`src/rtl/minisys_cp0_pkg.sv`:
```
// Shared definitions for the Minisys-1A CP0 / exception stage: register indices,
// exception codes, Status/Cause field positions and the sequencing FSM states.
package minisys_cp0_pkg;

  localparam logic [4:0] CP0_STATUS = 5'd12;
  localparam logic [4:0] CP0_CAUSE  = 5'd13;
  localparam logic [4:0] CP0_EPC    = 5'd14;

  localparam logic [4:0] EXC_INT = 5'd0;
  localparam logic [4:0] EXC_SYS = 5'd8;
  localparam logic [4:0] EXC_BP  = 5'd9;
  localparam logic [4:0] EXC_RI  = 5'd10;
  localparam logic [4:0] EXC_OV  = 5'd12;

  localparam int ST_IE      = 0;
  localparam int ST_EXL     = 1;
  localparam int ST_IM_LO   = 10;
  localparam int CA_CODE_LO = 2;
  localparam int CA_IP_LO   = 10;

  typedef enum logic {
    S_RUN      = 1'b0,
    S_REDIRECT = 1'b1
  } state_e;

endpackage

```
`src/rtl/int_sync.sv`:
```
// Two-flop synchronizer bringing the asynchronous interrupt request lines
// into the clock domain.
module int_sync #(
  parameter int W = 6
) (
  input  logic         clk_i,
  input  logic         rst_ni,
  input  logic [W-1:0] async_i,
  output logic [W-1:0] sync_o
);

  logic [W-1:0] meta_q;
  logic [W-1:0] sync_q;

  always_ff @(posedge clk_i or negedge rst_ni) begin
    if (!rst_ni) begin
      meta_q <= '0;
      sync_q <= '0;
    end else begin
      meta_q <= async_i;
      sync_q <= meta_q;
    end
  end

  assign sync_o = sync_q;

endmodule

```
`src/rtl/cp0_exception_unit.sv`:
```
// CP0 register file (Status/Cause/EPC) and exception sequencer. Accepted events
// produce a registered one-cycle redirect to the fetch stage.
module cp0_exception_unit
  import minisys_cp0_pkg::*;
#(
  parameter logic [31:0] EXC_VECTOR   = 32'h0000_F000,
  parameter logic [31:0] STATUS_RESET = 32'h0000_0000
) (
  input  logic        clock,
  input  logic        reset_n,
  input  logic        instr_valid,
  input  logic [31:0] pc,
  input  logic        Break,
  input  logic        Syscall,
  input  logic        Eret,
  input  logic        Reserved_instruction,
  input  logic        Mfc0,
  input  logic        Mtc0,
  input  logic        overflow,
  input  logic [4:0]  cp0_sel,
  input  logic [31:0] cp0_wdata,
  input  logic [5:0]  ext_int,
  output logic [31:0] cp0_rdata,
  output logic        redirect,
  output logic [31:0] redirect_pc,
  output logic        exl
);

  logic [5:0]  ip;
  state_e      state_q, state_d;
  logic        ie_q, ie_d;
  logic        exl_q, exl_d;
  logic [5:0]  im_q, im_d;
  logic [4:0]  code_q, code_d;
  logic [31:0] epc_q, epc_d;
  logic [31:0] rpc_q, rpc_d;
  logic        red_q, red_d;

  logic        accept;
  logic        int_pend;
  logic        exc_take;
  logic        exc_is_int;
  logic [4:0]  exc_code;

  // Reads are combinational regardless of the Mfc0 strobe.
  logic unused_mfc0;
  assign unused_mfc0 = Mfc0;

  int_sync #(.W(6)) u_int_sync (
    .clk_i  (clock),
    .rst_ni (reset_n),
    .async_i(ext_int),
    .sync_o (ip)
  );

  always_comb begin
    accept     = (state_q == S_RUN) && instr_valid;
    int_pend   = ie_q & ~exl_q & (|(ip & im_q));
    exc_take   = 1'b1;
    exc_is_int = 1'b0;
    exc_code   = EXC_INT;
    if (Reserved_instruction)  exc_code = EXC_RI;
    else if (Break)            exc_code = EXC_BP;
    else if (Syscall)          exc_code = EXC_SYS;
    else if (overflow)         exc_code = EXC_OV;
    else if (int_pend)         exc_is_int = 1'b1;
    else                       exc_take = 1'b0;
  end

  always_comb begin
    state_d = S_RUN;
    ie_d    = ie_q;
    exl_d   = exl_q;
    im_d    = im_q;
    code_d  = code_q;
    epc_d   = epc_q;
    rpc_d   = rpc_q;
    red_d   = 1'b0;
    if (accept && exc_take) begin
      // A nested exception keeps the EPC of the outermost one.
      if (!exl_q) epc_d = exc_is_int ? (pc + 32'd4) : pc;
      code_d  = exc_code;
      exl_d   = 1'b1;
      rpc_d   = EXC_VECTOR;
      red_d   = 1'b1;
      state_d = S_REDIRECT;
    end else if (accept) begin
      if (Mtc0) begin
        case (cp0_sel)
          CP0_STATUS: begin
            im_d  = cp0_wdata[ST_IM_LO +: 6];
            exl_d = cp0_wdata[ST_EXL];
            ie_d  = cp0_wdata[ST_IE];
          end
          CP0_EPC: epc_d = cp0_wdata;
          default: ;
        endcase
      end
      if (Eret) begin
        exl_d   = 1'b0;
        rpc_d   = epc_q;
        red_d   = 1'b1;
        state_d = S_REDIRECT;
      end
    end
  end

  always_ff @(posedge clock or negedge reset_n) begin
    if (!reset_n) begin
      state_q <= S_RUN;
      ie_q    <= STATUS_RESET[ST_IE];
      exl_q   <= STATUS_RESET[ST_EXL];
      im_q    <= STATUS_RESET[ST_IM_LO +: 6];
      code_q  <= '0;
      epc_q   <= '0;
      rpc_q   <= '0;
      red_q   <= 1'b0;
    end else begin
      state_q <= state_d;
      ie_q    <= ie_d;
      exl_q   <= exl_d;
      im_q    <= im_d;
      code_q  <= code_d;
      epc_q   <= epc_d;
      rpc_q   <= rpc_d;
      red_q   <= red_d;
    end
  end

  always_comb begin
    cp0_rdata = '0;
    case (cp0_sel)
      CP0_STATUS: begin
        cp0_rdata[ST_IM_LO +: 6] = im_q;
        cp0_rdata[ST_EXL]        = exl_q;
        cp0_rdata[ST_IE]         = ie_q;
      end
      CP0_CAUSE: begin
        cp0_rdata[CA_IP_LO +: 6]   = ip;
        cp0_rdata[CA_CODE_LO +: 5] = code_q;
      end
      CP0_EPC: cp0_rdata = epc_q;
      default: ;
    endcase
  end

  assign redirect    = red_q;
  assign redirect_pc = rpc_q;
  assign exl         = exl_q;

endmodule

```
`config.mk`:
```
export PLATFORM = asap7
export DESIGN_NAME = cp0_exception_unit
export DESIGN_NICKNAME = d
export VERILOG_FILES = /design/src/rtl/minisys_cp0_pkg.sv /design/src/rtl/int_sync.sv /design/src/rtl/cp0_exception_unit.sv
export SDC_FILE = /design/constraint.sdc
export NUM_CORES = 1
export LEC_CHECK = 0
export BUFFER_PORTS_ARGS = -buffer_cell BUFx2_ASAP7_75t_R
export CORE_ASPECT_RATIO = 0.5
export CORE_MARGIN = 0.5
export CORE_UTILIZATION = 51
export CORNER = WC
export DETAILED_ROUTE_END_ITERATION = 8
export HOLD_SLACK_MARGIN = 10.0
export PLACE_DENSITY = 0.77
export SLEW_MARGIN = 5
export SYNTH_ARGS = -nofsm -noshare
export SYNTH_HDL_FRONTEND = slang
export SYNTH_SLANG_ARGS = --single-unit
```
`constraint.sdc`:
```
# times in ps, capacitances in fF
create_clock -name clock -period 630 [get_ports clock]
set_input_delay 31.5 -clock clock [delete_from_list [all_inputs] [get_ports clock]]
set_output_delay 31.5 -clock clock [all_outputs]
set_load 3 [all_outputs]
```
==> reports/qor.txt, run 1 <==
hold_buf cts - 85
RSZ-0062 raised after global routing - false
Fillers - 839
Power Density - 3840 mW/mm2
first-pass GRT wire length - 2.965 mm
# resized after CTS - 0
Fin. Hold Viols - 0
RR Endpoint - epc_q[25]
commonest non-fill, non-tap cell in the layout - BUFx2
Slew @ Worst Pin - 243.2 ps
PnR Total Power - 0.3871 mW
total negative slack - 0 ps
Global Route Usage Sum - 12.79%
min-delay src - pc[23]
Area Overhead vs Synth - 26.08%
Post-synth ARST share - 100.0%
Post-route DRC - 0
crit path time final - 591.6 ps
syn_area_per_cell - 0.1374 um2
die area - 184.3 um2
Clock Root Buffer - BUFx4
crit start category - flop
Peak VDD IR - 1278 uV
Die X - 18.71 um
post-synthesis sequential area ratio - 42.20%
TritonCTS buffer count - 9
number of global-route vias before repair - 6,315
GR peak layer - M2
run status - finished, final reports clean
drt first pass iters - 4
Crit path required time - 697 ps
top_reg_cell synth - DFFASRHQNx1
post-synthesis simple-gate area fraction - 20.11%
combinational family with the most area after synthesis - compound AO/OA/AOI/OAI gates
M3 Use GR - 25.27%
final worst-path cycle share - 93.90%
# port buffers - 149
CP top delay family - compound AO/OA/AOI/OAI gates
Yosys cell types - 37
DRT antenna net count - 0
drt wl/cell - 2.032 um
area occupied by multi-input gates - 37.60 um2
reg2reg start - im_q[2]
Synth Warn # - 1
critical path's largest stage delay - 121 ps
FF+latch area - 33.74 um2
CP startpoint - im_q[2]
Final nets - 953
Crit path depth - 8
critical path endpoint - epc_q[25]
leakage - 1043 nW
Starting Density - 52.41%
GP Congestion - 0.5741
Critical Path, Cell by Cell - OAI22x1, OR3x1, AOI211x1, OAI21x1, BUFx3, NOR3x1, AOI221x1, BUFx2
path depth of the worst reg2reg path - 8
Ports - 151
Clock Latency Late Sink - 97 ps
Adder-Cell Fraction of Synth Area - 0%
highest-count cells in the layout ignoring fill and taps - BUFx2, DFFASRHQNx1, TIEHIx1, INVx1, NAND2x1
largest net degree at the start of global routing - 40
core area - 152.6 um2
Max Cap Viol - 0
post-synthesis compound-gate area fraction - 22.50%
Placement Rows - 32
CTS clk-pin slew, worst paths - 43 ps
r2r setup slk - 38 ps
Iter 0 DRT Violations - 174
Die Y - 9.854 um
total congestion overflow - 0
Slew Viols, Final - 0
CTS Sinks - 89
utilization after layout - 66.07%
cell area after synthesis - 79.96 um2
drt total wl - 1.904 mm
worst-path fanout max - 25
Fmax achieved - 1.690 GHz
TritonCTS clock tree - done
DP HPWL - 1.360 mm
post-synthesis xor/xnor area fraction - 4.413%
Critical Path End Type - flop
endpoints failing setup - 0
Longest Clk Path Bufs - 2
H-Tree Depth - 3
Slew headroom - 24.01%
share of cells above drive strength 1 - 42.96%
worst hold path class - primary input to flop
Clock Skews - 8.322 ps
critical path arrival - 659 ps
vias per inst - 7.190
M4 global-route usage - 3.081%
WS Path Type - flop to flop
CP bufs+invs - 2
Hold WS - 13.38 ps
ANT cells - 0
M2 global-route usage - 30.39%
via count - 6,737
Worst path slowest cell - DFFASRHQNx1
Syn Inst Count - 582
Post-CTS Setup Bufs - 0
#FFs+latches synth - 89
Hold Path Stages - 4
==> tightest hold or removal path, stage by stage <==
cell,delay [ps]
BUFx2,26
XNOR2x2,35
AOI221x1,18
BUFx2,28
==> logic make-up after synthesis <==
logic type / Yosys count
compound gates: 152
xor+xnor: 22
buf+inv: 147
flops: 89
other cells: 1
simple gates: 171
==> flip-flops by register name, indices dropped and copies added, names as in the netlist <==
register           count
epc_q                 32
redirect               1
im_q                   6
u_int_sync.sync_o      6
ie_q                   1
u_int_sync.meta_q      6
code_q                 4
exl                    1
redirect_pc           32
==> report_power, final <==
part           leakage [nW]  internal [mW]  total [mW]  switching (mW)
Sequential              216          0.160       0.194          0.0343
Clock                  24.3         0.0254      0.0733          0.0479
Combinational           802         0.0596       0.120          0.0594
Total                  1040          0.245       0.387           0.142
==> final cells by class <==
type	instances	share of cell area, %
multi-input cells	345	37.30
flip-flops and latches	89	33.47
repair buffers	253	18.48
tie cells	89	3.862
inverters	81	3.529
well taps	64	1.851
clock buffers	10	0.9835
clock inverters	6	0.5207
==> cells in the mapped netlist, drive strengths merged, types with 12 or more instances <==
library cell  count  area, um2
DFFASRHQN        89      33.74
INV              81      3.558
BUF              66      5.016
NAND2            41      3.587
OA211            36      4.199
AND3             29      2.552
AO21             24      2.100
NOR2             24      2.100
XNOR2            18      2.887
AOI21            17      1.983
OR3              17      1.487
AND4             16      1.648
OAI21            16      1.866
OA21             14      1.429
AND5             13      1.516
AO32             12      1.400
OR2              12      1.050
==> metal layers <==
layer  up-vias  routed length [um]
M6           0                   0
M3         586                 900
M2        3540                 662
M5           2                  89
M7           -                   0
M4         141                 251
M1        2468                   -
==> through the flow <==
stage | cells | instance area [um2] | setup WS [ps]
after global routing | 937 | 100.8 | 18.07
after global placement | 832 | 92.80 | 82.32
final | 937 | 100.8 | 38.44
after floorplan | 670 | 83.81 | 131.3
after CTS | 933 | 100.5 | 46.07
after detailed placement | 832 | 92.80 | 70.60
==> worst min path at each step <==
stage,endpoint
floorplan,code_q[0]
global placement,u_int_sync.meta_q[1]
detailed placement,u_int_sync.meta_q[5]
CTS,epc_q[21]
global route,epc_q[9]
finish,epc_q[23]
Note: power is estimated with default switching activity, not from simulation.
==> run 2: changes to the inputs <==
Settings changed: REMOVE_ABC_BUFFERS from default to 1.
==> reports/qor.txt, run 2 (synthesis results as in run 1) <==
final worst-path cycle share - 94.97% (+1.1 points)
Worst path slowest cell - DFFASRHQNx1
utilization after layout - 66.95% (+0.88 points)
core area - 152.6 um2 (unchanged)
CP top delay family - buffers and inverters
Iter 0 DRT Violations - 145 (-17%)
Final nets - 962 (+0.94%)
total congestion overflow - 0 (unchanged)
Slew Viols, Final - 0 (unchanged)
highest-count cells in the layout ignoring fill and taps - BUFx2, DFFASRHQNx1, TIEHIx1, INVx1, NAND2x1
ANT cells - 0 (unchanged)
DP HPWL - 1.359 mm (-0.10%)
via count - 6,798 (+0.91%)
WS Path Type - flop to flop
critical path's largest stage delay - 128 ps (+7 ps)
commonest non-fill, non-tap cell in the layout - BUFx2
Clock Skews - 8.575 ps (+0.2528 ps)
drt total wl - 1.901 mm (-0.16%)
placed cell areas - 92.89 um2 (about the same)
worst hold path class - primary input to flop
worst-path fanout max - 19 (-24%)
crit path time final - 598.3 ps (+6.776 ps)
TritonCTS buffer count - 9 (unchanged)
TritonCTS clock tree - done
CTS clk-pin slew, worst paths - 49 ps (+5 ps)
most frequent cell on the critical path - BUFx2
Slew @ Worst Pin - 220.6 ps (-22.55 ps)
DRT antenna net count - 0 (unchanged)
die area - 184.3 um2 (unchanged)
Peak VDD IR - 1360 uV (+6.5%)
Starting Density - 52.41% (unchanged)
endpoints failing setup - 0 (unchanged)
Global Route Usage Sum - 12.85% (+0.062 points)
critical path arrival - 668 ps (+10 ps)
RSZ-0062 raised after global routing - false
Die X - 18.71 um (unchanged)
Slew headroom - 31.06% (+7.0 points)
number of global-route vias before repair - 6,290 (-0.40%)
Crit path required time - 700 ps (+3 ps)
Critical Path, Cell by Cell - OAI22x1, OR3x1, AOI211x1, BUFx2, OAI21x1, BUFx3, NOR3x1, AOI221x1, BUFx2
Longest Clk Path Bufs - 2 (unchanged)
Area Overhead vs Synth - 27.75%
crit start category - flop
CP bufs+invs - 3 (+1)
Post-route DRC - 0 (unchanged)
Power Density - 3828 mW/mm2 (-0.33%)
drt first pass iters - 4 (unchanged)
share of cells above drive strength 1 - 43.54% (+0.58 points)
leakage - 1062 nW (+1.9%)
# port buffers - 149 (unchanged)
Placement Rows - 32 (unchanged)
Final Cell Area - 102.1 um2 (+1.3%)
CTS Sinks - 89 (unchanged)
first-pass GRT wire length - 3.002 mm (+1.2%)
Clock Root Buffer - BUFx4
H-Tree Depth - 3 (unchanged)
Fin. Hold Viols - 0 (unchanged)
GP Congestion - 0.6076 (+5.8%)
run status - finished, final reports clean
Ports - 151 (unchanged)
Fmax achieved - 1.671 GHz (-1.1%)
Max Cap Viol - 0 (unchanged)
largest net degree at the start of global routing - 47 (+18%)
Clock Latency Late Sink - 98 ps (+2 ps)
drt wl/cell - 2.010 um (-1.1%)
Die Y - 9.854 um (unchanged)
Critical Path End Type - flop
vias per inst - 7.186 (about the same)
## run 2: power breakdown
group	total, mW	switching (mW)	internal, mW
registers	0.191	0.0312	0.159
logic	0.120	0.0590	0.0601
clock network	0.0802	0.0533	0.0269
total	0.391	0.144	0.246
## run 2: timing repair
| item | in CTS | in global routing |
|---|---|---|
| endpoints found under the hold margin | 92 | 5 |
| setup buffers | 0 | 0 |
| endpoints found under the setup margin | 0 | 0 |
| hold buffers | 93 | 4 |
## run 2: area by class of cell
class	instances	area [um2]
Clock buffer	9	0.9185
Clock inverter	7	1.196
Fill cell	841	50.42
Inverter	81	3.558
Multi-Input combinational cell	345	37.60
Sequential cell	89	33.74
Tap cell	64	1.866
Tie cell	89	3.893
Timing Repair Buffer	262	19.38
## run 2: per-stage QoR
step	TNS, ps	setup WS (ps)	hold slack, ps	total power, mW	instances
3_3_place_gp	0	85.37	38.17	0.2998	833
6_report	0	31.67	12.16	0.3910	946
4_1_cts	0	41.09	10.14	0.3906	942
5_1_grt	0	9.784	10.25	0.4038	946
2_1_floorplan	-3539	-172.3	3.252	0.2669	604
3_5_place_dp	0	75.79	38.38	0.3017	833
## run 2: metal layers
layer  wire, um  global-route usage, %  vias up
M7            0                      0        -
M6            0                      0        0
M5           87                  3.703        0
M4          264                  4.137      130
M3          896                  25.14      601
M2          652                  30.24     3581
M1            -                      -     2486
## run 2: final timing paths
check,to,cells past startpoint,from,slack (ps)
min in group asynchronous,epc_q[0],5,reset_n,32
worst min register to register,u_int_sync.sync_o[2],1,u_int_sync.meta_q[2],62
worst max register to register,epc_q[25],9,im_q[5],32
max in group asynchronous,epc_q[23],5,reset_n,527
worst min-delay path,epc_q[9],5,cp0_wdata[9],12
worst max-delay path,epc_q[25],9,im_q[5],32
## run 2: worst reg2reg max path, stage delays in order (launching register included)
cell and delay (ps):
DFFASRHQNx1 128, OAI22x1 40, OR3x1 68, AOI211x1 53
BUFx2 71, OAI21x1 33, BUFx3 69, NOR3x1 48
AOI221x1 27, BUFx2 33
==> run 3: changes to the inputs <==
Settings changed: CORE_ASPECT_RATIO 0.5 to 1.75.
==> reports/qor.txt, run 3 (synthesis results as in run 1) <==
Die X - 10.47 um (-44%)
utilization after layout - 66.56% (-0.39 points)
drt wl/cell - 1.992 um (-0.87%)
GP Congestion - 0.5568 (-8.4%)
DP HPWL - 1.483 mm (+9.1%)
Hold Path Stages - 4 (-1)
drt first pass iters - 4 (unchanged)
placed cell areas - 94.64 um2 (+1.9%)
worst hold path class - primary input to flop
Clock Power Share - 20.0% (-0.5 points)
leakage - 1056 nW (-0.57%)
Ports - 151 (unchanged)
Clock Root Buffer - BUFx4
crit path time final - 575.8 ps (-22.57 ps)
largest net degree at the start of global routing - 51 (+8.5%)
Global Route Usage Sum - 13.25% (+0.40 points)
RR Endpoint - epc_q[25]
Iter 0 DRT Violations - 174 (+20%)
first-pass GRT wire length - 3.060 mm (+1.9%)
Critical Path End Type - flop
Sw Pwr - 0.1370 mW (-4.5%)
final worst-path cycle share - 91.39% (-3.6 points)
# port buffers - 149 (unchanged)
core area - 154.8 um2 (+1.4%)
RSZ-0062 raised after global routing - false
worst-path fanout max - 22 (+3)
drt total wl - 1.990 mm (+4.7%)
vias per inst - 6.670 (-7.2%)
combinational share of power - 30.9% (+0.2 points)
Flop pwr share - 49.1% (+0.3 points)
path depth of the worst reg2reg path - 8 (-1)
r2r setup slk - 54 ps (+23 ps)
Sw Share - 35.17% (-1.5 points)
Slew Viols, Final - 0 (unchanged)
CP startpoint - im_q[2]
commonest non-fill, non-tap cell in the layout - BUFx2
endpoints failing setup - 0 (unchanged)
total congestion overflow - 0 (unchanged)
total negative slack - 0 ps (unchanged)
highest-count cells in the layout ignoring fill and taps - BUFx2, DFFASRHQNx1, TIEHIx1, INVx1, NAND2x1
Power Density - 3782 mW/mm2 (-1.2%)
Max Cap Viol - 0 (unchanged)
ANT cells - 0 (unchanged)
WS Path Type - flop to flop
Fin. Hold Viols - 0 (unchanged)
Slew @ Worst Pin - 286.6 ps (+66.02 ps)
via count - 6,663 (-2.0%)
Slew headroom - 10.43% (-21 points)
hold_buf cts - 86 (-7.5%)
Final Cell Area - 103.0 um2 (+0.84%)
Int Pwr - 0.2515 mW (+2.1%)
Longest Clk Path Bufs - 2 (unchanged)
Fmax achieved - 1.737 GHz (+3.9%)
TritonCTS clock tree - done
Peak VDD IR - 1586 uV (+17%)
CTS Sinks - 89 (unchanged)
Post-CTS Setup Bufs - 0 (unchanged)
Post-route DRC - 0 (unchanged)
critical path endpoint - epc_q[25]
number of global-route vias before repair - 6,427 (+2.2%)
crit start category - flop
H-Tree Depth - 3 (unchanged)
run status - finished, final reports clean
Area Overhead vs Synth - 28.83%
critical path arrival - 642 ps (-26 ps)
share of cells above drive strength 1 - 43.22% (-0.32 points)
Final nets - 957 (-0.52%)
Starting Density - 51.67% (-0.74 points)
Die Y - 17.56 um (+78%)
Placement Rows - 61 (+91%)
DRT antenna net count - 0 (unchanged)
Clock Latency Late Sink - 95 ps (-3 ps)
CTS clk-pin slew, worst paths - 40 ps (-9 ps)
Crit path required time - 696 ps (-4 ps)
die area - 183.8 um2 (-0.29%)
reg2reg start - im_q[2]
TritonCTS buffer count - 9 (unchanged)
Clock Skews - 7.216 ps (-1.359 ps)
Hold WS - 15.01 ps (+2.843 ps)
run 3: metrics by stage:
| step | worst slack (ps) | instances | power, mW |
|---|---|---|---|
| final | 54.23 | 999 | 0.3896 |
| after floorplan | -172.3 | 604 | 0.2669 |
| after global placement | 87.79 | 893 | 0.3000 |
| after CTS | 58.90 | 995 | 0.3896 |
| after detailed placement | 77.19 | 893 | 0.3030 |
| after global routing | 35.53 | 999 | 0.4017 |
run 3: worst max-delay path, cell delays in order (launching register included):
cell	delay, ps
DFFASRHQNx1	118
OAI22x1	42
OR3x1	40
BUFx2	73
AND5x1	105
AND3x1	53
XNOR2x2	57
AOI221x1	22
BUFx2	33
run 3: layer usage:
layer	wire length, um	vias to the layer above	track usage (%)
M5	134	0	6.086
M1	-	2476	-
M4	169	134	2.770
M7	0	-	0
M2	557	3561	23.96
M3	1129	492	31.27
M6	0	0	0
run 3: cell type report:
type                       count  area, um2
clock buffer                  11      1.268
clock inverter                 5     0.4666
fill                         793      51.74
inverter                      81      3.558
multi-input combinational    345      37.60
sequential                    89      33.74
tap                          122      3.558
tie                           89      3.893
timing repair buffer         257      18.92
run 3: how the worst min path moves through the flow:
stage	endpoint	slack, ps	from
after floorplan	code_q[0]	3	reset_n
after global placement	u_int_sync.meta_q[1]	38	ext_int[1]
after detailed placement	u_int_sync.meta_q[2]	38	ext_int[2]
after CTS	epc_q[12]	10	pc[12]
after global routing	epc_q[11]	11	pc[11]
final	epc_q[9]	15	pc[9]
run 3: power by group through the flow:
stage                     combinational, mW  clock [mW]  sequential [mW]
after floorplan                      0.0764           0            0.191
final                                 0.120      0.0779            0.191
after global placement                0.106           0            0.194
after global routing                  0.126      0.0821            0.193
after CTS                             0.119      0.0789            0.191
after detailed placement              0.108           0            0.195
